`src/rtl/i2c_ctrl_pkg.sv`:
```
// Shared types and constants for the I2C write-only bus controller.
package i2c_ctrl_pkg;

  localparam int   BITS_PER_BYTE = 8;
  localparam logic WRITE_BIT     = 1'b0;

  typedef enum logic [2:0] {
    IDLE,
    START,
    ADDR,
    ACK1,
    DATA,
    ACK2,
    STOP,
    DONE
  } state_t;

endpackage

```
`src/rtl/clock_edge_detector.sv`:
```
// Registers ClockI2C once and flags its rising/falling edges from the registered and previous samples.
module clock_edge_detector (
  input  logic clock,
  input  logic Reset,
  input  logic ClockI2C,
  output logic Rise,
  output logic Fall,
  output logic Level
);

  logic prev;

  always_ff @(posedge clock or posedge Reset) begin
    if (Reset) begin
      Level <= 1'b0;
      prev  <= 1'b0;
    end else begin
      Level <= ClockI2C;
      prev  <= Level;
    end
  end

  assign Rise = Level & ~prev;
  assign Fall = ~Level & prev;

endmodule

```
`src/rtl/i2c_bus_controller.sv`:
```
// Single-byte I2C write master (address + one data byte); bus actions follow ClockI2C edges one cycle after detection.
// Optional watchdog on a stalled ClockI2C is built when I2C_CTRL_TIMEOUT_EN is defined.
module i2c_bus_controller
  import i2c_ctrl_pkg::*;
#(
  parameter int TIMEOUT_CYCLES = 1024
) (
  input  logic       clock,
  input  logic       Reset,
  input  logic       Start,
  input  logic [6:0] Address,
  input  logic [7:0] Data,
  input  logic       ClockI2C,
  output logic       EnableClock,
  input  logic       SDAIn,
  output logic       SCL,
  output logic       SDAOut,
  output logic       SDAOE,
  output logic       Busy,
  output logic       Done,
  output logic       AckError
);

  localparam int CNT_W = $clog2(BITS_PER_BYTE);
  localparam logic [CNT_W-1:0] LAST_BIT = CNT_W'(BITS_PER_BYTE - 1);

  if (TIMEOUT_CYCLES < 1) begin : g_timeout_check
    $error("TIMEOUT_CYCLES must be at least 1");
  end

  state_t                   state, state_n;
  logic [BITS_PER_BYTE-1:0] shift_q, shift_n;
  logic [BITS_PER_BYTE-1:0] data_q, data_n;
  logic [CNT_W-1:0]         bit_cnt, cnt_n;
  logic                     byte_done, byte_done_n;
  logic                     ack_err, ack_err_n;
  logic                     stop_scl, stop_scl_n;
  logic                     rise, fall, level;
  logic                     busy;

  clock_edge_detector u_edge (
    .clock    (clock),
    .Reset    (Reset),
    .ClockI2C (ClockI2C),
    .Rise     (rise),
    .Fall     (fall),
    .Level    (level)
  );

  assign busy = (state != IDLE) && (state != DONE);

`ifdef I2C_CTRL_TIMEOUT_EN
  localparam int WD_W = $clog2(TIMEOUT_CYCLES + 1);
  logic [WD_W-1:0] wd_cnt;
  logic            timeout;

  // Any ClockI2C edge proves the generator is alive; only consecutive quiet cycles count.
  always_ff @(posedge clock or posedge Reset) begin
    if (Reset)
      wd_cnt <= '0;
    else if (!busy || rise || fall)
      wd_cnt <= '0;
    else if (!timeout)
      wd_cnt <= wd_cnt + 1'b1;
  end

  assign timeout = busy && (wd_cnt >= WD_W'(TIMEOUT_CYCLES));
`endif

  always_ff @(posedge clock or posedge Reset) begin
    if (Reset) begin
      state     <= IDLE;
      shift_q   <= '0;
      data_q    <= '0;
      bit_cnt   <= '0;
      byte_done <= 1'b0;
      ack_err   <= 1'b0;
      stop_scl  <= 1'b0;
    end else begin
      state     <= state_n;
      shift_q   <= shift_n;
      data_q    <= data_n;
      bit_cnt   <= cnt_n;
      byte_done <= byte_done_n;
      ack_err   <= ack_err_n;
      stop_scl  <= stop_scl_n;
    end
  end

  always_comb begin
    state_n     = state;
    shift_n     = shift_q;
    data_n      = data_q;
    cnt_n       = bit_cnt;
    byte_done_n = byte_done;
    ack_err_n   = ack_err;
    stop_scl_n  = stop_scl;
    SCL         = 1'b1;
    SDAOut      = 1'b1;
    SDAOE       = 1'b0;
    EnableClock = 1'b1;

    case (state)
      IDLE: begin
        EnableClock = 1'b0;
        if (Start) begin
          shift_n     = {Address, WRITE_BIT};
          data_n      = Data;
          ack_err_n   = 1'b0;
          cnt_n       = '0;
          byte_done_n = 1'b0;
          stop_scl_n  = 1'b0;
          state_n     = START;
        end
      end

      START: begin
        SDAOE  = 1'b1;
        SDAOut = 1'b0;
        if (fall) state_n = ADDR;
      end

      ADDR, DATA: begin
        SCL    = level;
        SDAOE  = 1'b1;
        SDAOut = shift_q[BITS_PER_BYTE-1];
        if (rise) begin
          cnt_n = bit_cnt + 1'b1;
          if (bit_cnt == LAST_BIT) byte_done_n = 1'b1;
        end else if (fall) begin
          // After the eighth rising edge, the next falling edge hands the bus to the slave.
          if (byte_done) begin
            byte_done_n = 1'b0;
            state_n     = (state == ADDR) ? ACK1 : ACK2;
          end else begin
            shift_n = {shift_q[BITS_PER_BYTE-2:0], 1'b0};
          end
        end
      end

      ACK1, ACK2: begin
        SCL = level;
        if (rise && SDAIn) begin
          ack_err_n = 1'b1;
        end else if (fall) begin
          if (state == ACK2 || ack_err) begin
            stop_scl_n = 1'b0;
            state_n    = STOP;
          end else begin
            shift_n = data_q;
            state_n = DATA;
          end
        end
      end

      STOP: begin
        SCL    = stop_scl;
        SDAOE  = 1'b1;
        SDAOut = 1'b0;
        if (rise)
          stop_scl_n = 1'b1;
        else if (fall && stop_scl)
          state_n = DONE;
      end

      DONE: begin
        EnableClock = 1'b0;
        state_n     = IDLE;
      end

      default: state_n = IDLE;
    endcase

`ifdef I2C_CTRL_TIMEOUT_EN
    if (timeout) begin
      ack_err_n = 1'b1;
      state_n   = DONE;
    end
`endif
  end

  assign Busy     = busy;
  assign Done     = (state == DONE);
  assign AckError = ack_err;

endmodule

```
`config.mk`:
```
export PLATFORM = ihp-sg13g2
export DESIGN_NAME = i2c_bus_controller
export DESIGN_NICKNAME = d
export VERILOG_FILES = /design/src/rtl/i2c_ctrl_pkg.sv /design/src/rtl/clock_edge_detector.sv /design/src/rtl/i2c_bus_controller.sv
export SDC_FILE = /design/constraint.sdc
export NUM_CORES = 1
export LEC_CHECK = 0
export BUFFER_PORTS_ARGS = -buffer_cell sg13g2_buf_4
export CAP_MARGIN = 20
export CELL_PAD_IN_SITES_DETAIL_PLACEMENT = 1
export CELL_PAD_IN_SITES_GLOBAL_PLACEMENT = 1
export CORE_MARGIN = 22
export CORE_UTILIZATION = 44
export DETAILED_ROUTE_END_ITERATION = 16
export GPL_TIMING_DRIVEN = 0
export PLACE_DENSITY_LB_ADDON = 0.1
export SKIP_LAST_GASP = 1
export SYNTH_ARGS = -nofsm -noshare
export SYNTH_HDL_FRONTEND = slang
export SYNTH_HIERARCHICAL = 1
export SYNTH_SLANG_ARGS = --single-unit
```
`constraint.sdc`:
```
create_clock -name clock -period 1.48 [get_ports clock]
set_clock_uncertainty 0.05 [all_clocks]
set_input_delay 0.296 -clock clock [delete_from_list [all_inputs] [get_ports clock]]
set_output_delay 0.296 -clock clock [all_outputs]
set_load 0.02 [all_outputs]
```
==> results.sh, run 1 <==
export IMPL_area_sequential_mm2=0.00133
export IMPL_dr_pass1_iters=4
export IMPL_clock_fmax_ghz=0.696
export IMPL_tightest_slew_ns=0.251
export IMPL_grt_pass1_wl_mm=9.22
export IMPL_p_per_area_mw_per_mm2=1060
export IMPL_synth_fp_nets=183
export IMPL_initial_utilization_pct=45.8
export IMPL_finalSetupViolCount=0
export IMPL_synth_seq_area_share_pct=49.1
export IMPL_critPathMaxFanout=8
export IMPL_syn_inst=163
export IMPL_track_usage_pct=5.78
export IMPL_tritoncts="built"
export IMPL_hold_viol=0
export IMPL_maxSlewViolCount=0
export IMPL_finalInstanceArea_mm2=0.00348
export IMPL_area_growth_synth_to_final_pct=29.1
export IMPL_cts_inserted_buffers=5
export IMPL_crit_chain="buf_4, buf_8, inv_2, buf_8, buf_8, nor3_2, nor2_2, buf_1, buf_4"
export IMPL_ir_drop_uv=4690
export IMPL_drv_fanout=0
export IMPL_drive_gt1_share_pct=27.9
export IMPL_ctsRootBufferMaster="buf_4"
export IMPL_rows=20
export IMPL_clk_pin_slew_ns=0.05
export IMPL_arrival_ns=1.09
export IMPL_clock_power_share_pct=7.8
export IMPL_die_h_um=122
export IMPL_p_comb_share_pct=48.6
export IMPL_cp_common_cell="buf_8"
export IMPL_wl_per_cell_um=28.5
export IMPL_drtAntennaViolNets=0
export IMPL_cp_slowest_stage_delay_ns=0.18
export IMPL_grt_antenna_before_repair=0
export IMPL_worstHoldPathType="in2reg"
export IMPL_crit_type="reg2out"
export IMPL_dieWidth_um=122
export IMPL_timing_final_ws_setup_ns=0.0429
export IMPL_drt_wl_total_mm=6.24
export IMPL_drv_cap=0
export IMPL_yosysWarnings=4
export IMPL_coreArea_mm2=0.00588
export IMPL_outcome="finished, final reports clean"
export IMPL_yosysTopAreaCell="dfrbpq_1"
export IMPL_cp_start_kind="flip-flop"
export IMPL_diodes=0
export IMPL_power_frac_seq_pct=43.6
export IMPL_clock_path_buffers=2
export IMPL_dp_hpwl_mm=4.64
export IMPL_dp_slack_ns=-0.120
export IMPL_nWellTaps=0
export IMPL_power_switching_mw=1.18
export IMPL_synth_top_cell_area_share_pct=49.1
export IMPL_crit_path_end_kind="output port"
export IMPL_drc=0
export IMPL_ios=27
export IMPL_p_leak_nw=154
export IMPL_dpl_cell_area_mm2=0.00315
export IMPL_drt_iter0_markers=77
export IMPL_num_nets_final=240
export IMPL_finalCriticalPeriod_ns=1.44
export IMPL_swShare_pct=31.9
export IMPL_grt_max_degree=9
export IMPL_worstHoldPathCells=1
export IMPL_port_buffers=26
export IMPL_relSlewSlack_pct=90.0
export IMPL_dr_total_vias=1334
export IMPL_clock_sinks=27
export IMPL_ys_types=24
export IMPL_viasPerCell=6.09
export IMPL_syn_cell_area_mm2=0.00269
export IMPL_gp_congestion=0.506
export IMPL_post_route_period_util_pct=97.1
export IMPL_ctsHtreeMaxLevel=2
export IMPL_clock_latency_ns=0.20
export IMPL_fp_dieArea_mm2=0.0149
export IMPL_cpMaxStageDelayCell="dfrbpq_1"
export IMPL_first_global_vias=1399
export IMPL_rr_worst_depth=7
export IMPL_rsz0062_at_grt="yes"
export IMPL_grt_ovfl_total=0
export IMPL_synth_area_leaders="dfrbpq_1 (49%), mux2_1 (11%), a21oi_1 (8.1%)"
export IMPL_multi_input_area_mm2=0.00127
export IMPL_p_int_mw=2.51
export IMPL_required_ns=1.13
export IMPL_syn_avg_cell_area_um2=16.5
export IMPL_fillers=389
export IMPL_synth_seq_cells=27
[per-stage QoR]
step           power (mW)  setup TNS [ns]  hold WS [ns]  utilization (%)  cells
5_1_grt              3.88         -0.0500         0.116             59.2    219
3_5_place_dp         3.14          -0.786         0.198             53.6    200
4_1_cts              3.55         -0.0148         0.124             56.9    210
2_1_floorplan        2.63               0         0.171                -    163
3_3_place_gp         3.03           -1.06         0.189             52.3    189
6_report             3.68               0         0.128             59.2    219
[cell usage in the layout, fill, tap and decap left out]
cell type,count
inv_2,2
o21ai_1,13
and2_1,8
nor2_1,13
buf_2,5
and2_2,1
nand2_1,7
or3_1,1
nor3_2,2
a21oi_1,23
inv_1,8
nor3_1,4
nand2b_2,1
nand2b_1,5
xnor2_1,2
buf_1,19
xor2_1,1
mux2_1,17
nand2_2,2
a21oi_2,1
buf_8,6
dfrbpq_1,24
nor2b_1,3
buf_4,34
and3_1,2
dfrbpq_2,3
a21o_1,1
nand3_1,5
nor2b_2,3
nor2_2,1
a221oi_1,2
[routing by layer]
layer	vias to the layer above	GRT usage, %	wire length (µm)
Metal1	691	-	-
Metal4	0	0	172
Metal3	28	8.93	2690
Metal2	615	14.9	3370
Metal5	-	0	0
[cells in the mapped netlist (all sizes together)]
library cell,number
a21oi,24
xor2,1
a221oi,2
o21ai,13
nand2,9
nand2b,6
buf,9
nor2,14
mux2,17
inv,9
nor2b,6
nand3,5
and3,2
a21o,1
or3,1
and2,9
dfrbpq,27
xnor2,2
nor3,6
[power groups by stage]
stage / Clock, mW / Combinational, mW / Sequential, mW
floorplan: 0 / 1.07 / 1.56
global placement: 0 / 1.43 / 1.60
detailed placement: 0 / 1.53 / 1.62
CTS: 0.296 / 1.65 / 1.60
global route: 0.321 / 1.93 / 1.63
finish: 0.289 / 1.79 / 1.61
[repair_timing]
action,4_1_cts,5_1_grt
hold endpoints to repair,0,0
pin swaps,3,3
hold buffers,0,0
setup endpoints to repair,20,20
setup buffers,4,9
cloned,0,0
gates resized for setup,20,12
[final cells by class]
cell class / instances / area share, %
inverters: 9 / 1.51
clock inverters: 1 / 0.156
multi-input cells: 118 / 36.6
flip-flops and latches: 27 / 38.2
repair buffers: 50 / 18.5
clock buffers: 5 / 2.09
plain buffers: 9 / 2.97
[sequential cells by signal, summed over array words and instances, names as in the netlist]
name,count
bit_cnt,3
state,3
AckError,1
u_edge/Level,1
data_q,8
byte_done,1
shift_q,8
u_edge/prev,1
stop_scl,1
[cells by family (layout without fill, tap and decap cells)]
family	count (synthesis)	after routing	share of synthesized area, %
AOI/OAI and AO/OA	40	40	14.0
xor gates and xnor gates	3	3	1.62
and+or+nand+nor	58	58	18.9
DFF	27	27	49.1
muxes	17	17	11.4
buffers and inverters	18	74	4.92
[final timing paths]
kind	start	endpoint	slack, ns
min in group asynchronous	Reset	u_edge/Level$_DFF_PP0_	0.26
hold reg to reg	u_edge/Level$_DFF_PP0_	u_edge/prev$_DFF_PP0_	0.19
setup reg to reg	u_edge/Level$_DFF_PP0_	shift_q[1]$_DFFE_PP0P_	0.08
max in group asynchronous	Reset	data_q[6]$_DFFE_PP0P_	0.59
setup / recovery	state[0]$_DFFE_PP0P_	EnableClock	0.04
hold / removal	ClockI2C	u_edge/Level$_DFF_PP0_	0.13
[critical path, delay by kind of cell, from the launching register on]
kind          cells  cell delay (ns)
buf+inv           7             0.53
flops             1             0.18
simple gates      2             0.18
No activity file was read; power rests on OpenSTA's default activity.
==> inputs of run 2 (changes only) <==
--- a/config.mk
+++ b/config.mk
@@ -12,7 +12,6 @@
 export CORE_MARGIN = 22
 export CORE_UTILIZATION = 44
 export DETAILED_ROUTE_END_ITERATION = 16
-export GPL_TIMING_DRIVEN = 0
 export PLACE_DENSITY_LB_ADDON = 0.1
 export SKIP_LAST_GASP = 1
 export SYNTH_ARGS = -nofsm -noshare
==> results.sh, run 2 (same netlist as run 1, synthesis figures left out) <==
export IMPL_clock_latency_ns=0.20
export IMPL_grt_antenna_before_repair=0
export IMPL_relSlewSlack_pct=89.7
export IMPL_dieWidth_um=122
export IMPL_viasPerCell=6.04
export IMPL_top_regs="data_q: 8 flops, shift_q: 8 flops"
export IMPL_ctsRootBufferMaster="buf_4"
export IMPL_critPathMaxFanout=6
export IMPL_dp_hpwl_mm=4.41
export IMPL_clock_fmax_ghz=0.701
export IMPL_path_buf_inv=2
export IMPL_finalSetupViolCount=0
export IMPL_drt_iter0_markers=105
export IMPL_num_nets_final=229
export IMPL_drive_gt1_share_pct=21.6
export IMPL_post_route_period_util_pct=96.4
export IMPL_fp_dieArea_mm2=0.0149
export IMPL_arrival_ns=1.08
export IMPL_drv_fanout=0
export IMPL_clk_pin_slew_ns=0.05
export IMPL_cp_slowest_stage_delay_ns=0.23
export IMPL_grt_pass1_wl_mm=8.78
export IMPL_fillers=399
export IMPL_ir_drop_uv=7100
export IMPL_grt_max_degree=9
export IMPL_p_per_area_mw_per_mm2=1060
export IMPL_clock_sinks=27
export IMPL_final_common_cell="buf_4"
export IMPL_cts_inserted_buffers=5
export IMPL_diodes=0
export IMPL_maxSlewViolCount=0
export IMPL_cp_start_kind="flip-flop"
export IMPL_finalInstanceArea_mm2=0.00325
export IMPL_hold_viol=0
export IMPL_outcome="finished, final reports clean"
export IMPL_rsz0062_at_grt="yes"
export IMPL_ctsHtreeMaxLevel=2
export IMPL_dpl_cell_area_mm2=0.00310
export IMPL_drt_wl_total_mm=5.68
export IMPL_drt_metal2_wl_mm=2.95
export IMPL_tritoncts="built"
export IMPL_clock_path_buffers=2
export IMPL_rows=20
export IMPL_dr_wl_metal3_mm=2.64
export IMPL_area_growth_synth_to_final_pct=20.7
export IMPL_die_h_um=122
export IMPL_coreArea_mm2=0.00588
export IMPL_tightest_slew_ns=0.258
export IMPL_first_global_vias=1398
export IMPL_path_delay_family="flip-flops"
export IMPL_crit_chain="xor2_1, and2_2, inv_1, o21ai_1, buf_4"
export IMPL_crit_type="reg2out"
export IMPL_dr_total_vias=1256
export IMPL_instances_no_fill=208
export IMPL_drtAntennaViolNets=0
export IMPL_port_buffers=26
export IMPL_worstHoldPathType="in2reg"
export IMPL_initial_utilization_pct=45.8
export IMPL_wl_per_cell_um=27.3
export IMPL_track_usage_pct=5.44
export IMPL_fin_hold_ws_ns=0.129
export IMPL_dr_pass1_iters=4
export IMPL_multi_input_area_mm2=0.00125
export IMPL_crit_path_end_kind="output port"
export IMPL_p_leak_nw=162
export IMPL_cpMaxStageDelayCell="dfrbpq_2"
export IMPL_ios=27
export IMPL_grt_ovfl_total=0
export IMPL_wl_metal4_um=89
export IMPL_dp_cells=195
export IMPL_drc=0
export IMPL_drv_cap=0
export IMPL_final_cell_mix="buf_4 (31), dfrbpq_1 (24), a21oi_1 (24)"
export IMPL_nWellTaps=0
export IMPL_area_sequential_mm2=0.00133
export IMPL_gp_congestion=0.508
export IMPL_finalCriticalPeriod_ns=1.43
export IMPL_required_ns=1.13
[run 2: changes by cell type in the layout (fill, tap and decap cells not counted), moves of 2 or more]
cell and delta:
buf_2 -2, buf_4 -3, buf_8 -6, nand2_1 +2
nand2_2 -2
[run 2: power breakdown]
part           internal, mW  switching, mW  total (mW)
clock                 0.127          0.154       0.281
combinational         0.764          0.775        1.54
sequential             1.45          0.161        1.62
total                  2.35           1.09        3.44
[run 2: per-layer routing]
metal	share of wire (%)	vias to the layer above	GRT usage, %
Metal1	-	667	-
Metal2	52	574	13.5
Metal3	47	15	8.86
Metal4	1.6	0	0
Metal5	0	-	0
[run 2: path summary, 6_finish.rpt]
path                                         from                      to  slack (ns)  depth (start not counted)
setup / recovery             state[2]$_DFFE_PP0P_                  SDAOut        0.05                          5
hold reg to reg            u_edge/Level$_DFF_PP0_   u_edge/prev$_DFF_PP0_        0.20                          0
max in group asynchronous                   Reset   data_q[6]$_DFFE_PP0P_        0.72                          3
setup reg to reg           u_edge/Level$_DFF_PP0_  shift_q[7]$_DFFE_PP0P_        0.07                          6
hold / removal                           ClockI2C  u_edge/Level$_DFF_PP0_        0.13                          1
min in group asynchronous                   Reset  u_edge/Level$_DFF_PP0_        0.26                          2
[run 2: worst register-to-register path, stage by stage (launching register included)]
cell	delay (ns)
dfrbpq_1	0.22
nor2b_1	0.14
nand2_1	0.08
a221oi_1	0.26
a21oi_1	0.15
and3_2	0.22
mux2_1	0.16
[run 2: stage by stage]
| step | power [mW] | TNS (ns) | worst slack (ns) | utilization [%] |
|---|---|---|---|---|
| after floorplan | 2.63 | 0 | 0.0397 | - |
| after global placement | 3.00 | 0 | 0.0946 | 52.7 |
| after detailed placement | 3.06 | 0 | 0.0626 | 52.7 |
| after CTS | 3.36 | -0.0297 | -0.0225 | 54.3 |
| after global routing | 3.64 | -0.682 | -0.0951 | 55.3 |
| final | 3.44 | 0 | 0.0529 | 55.3 |
[run 2: area by class of cell]
| cell class | count | area share, % |
|---|---|---|
| sequential | 27 | 40.8 |
| multi-input combinational | 118 | 38.5 |
| timing repair buffer | 48 | 16.7 |
| clock buffer | 5 | 2.23 |
| inverter | 9 | 1.56 |
| clock inverter | 1 | 0.167 |
[run 2: timing repair]
item | 4_1_cts | 5_1_grt
endpoints found under the hold margin | 0 | 0
setup buffers | 1 | 6
gates resized for setup | 3 | 8
setup endpoints to repair | 4 | 14
cloned | 0 | 0
pin swaps | 1 | 3
hold buffers | 0 | 0
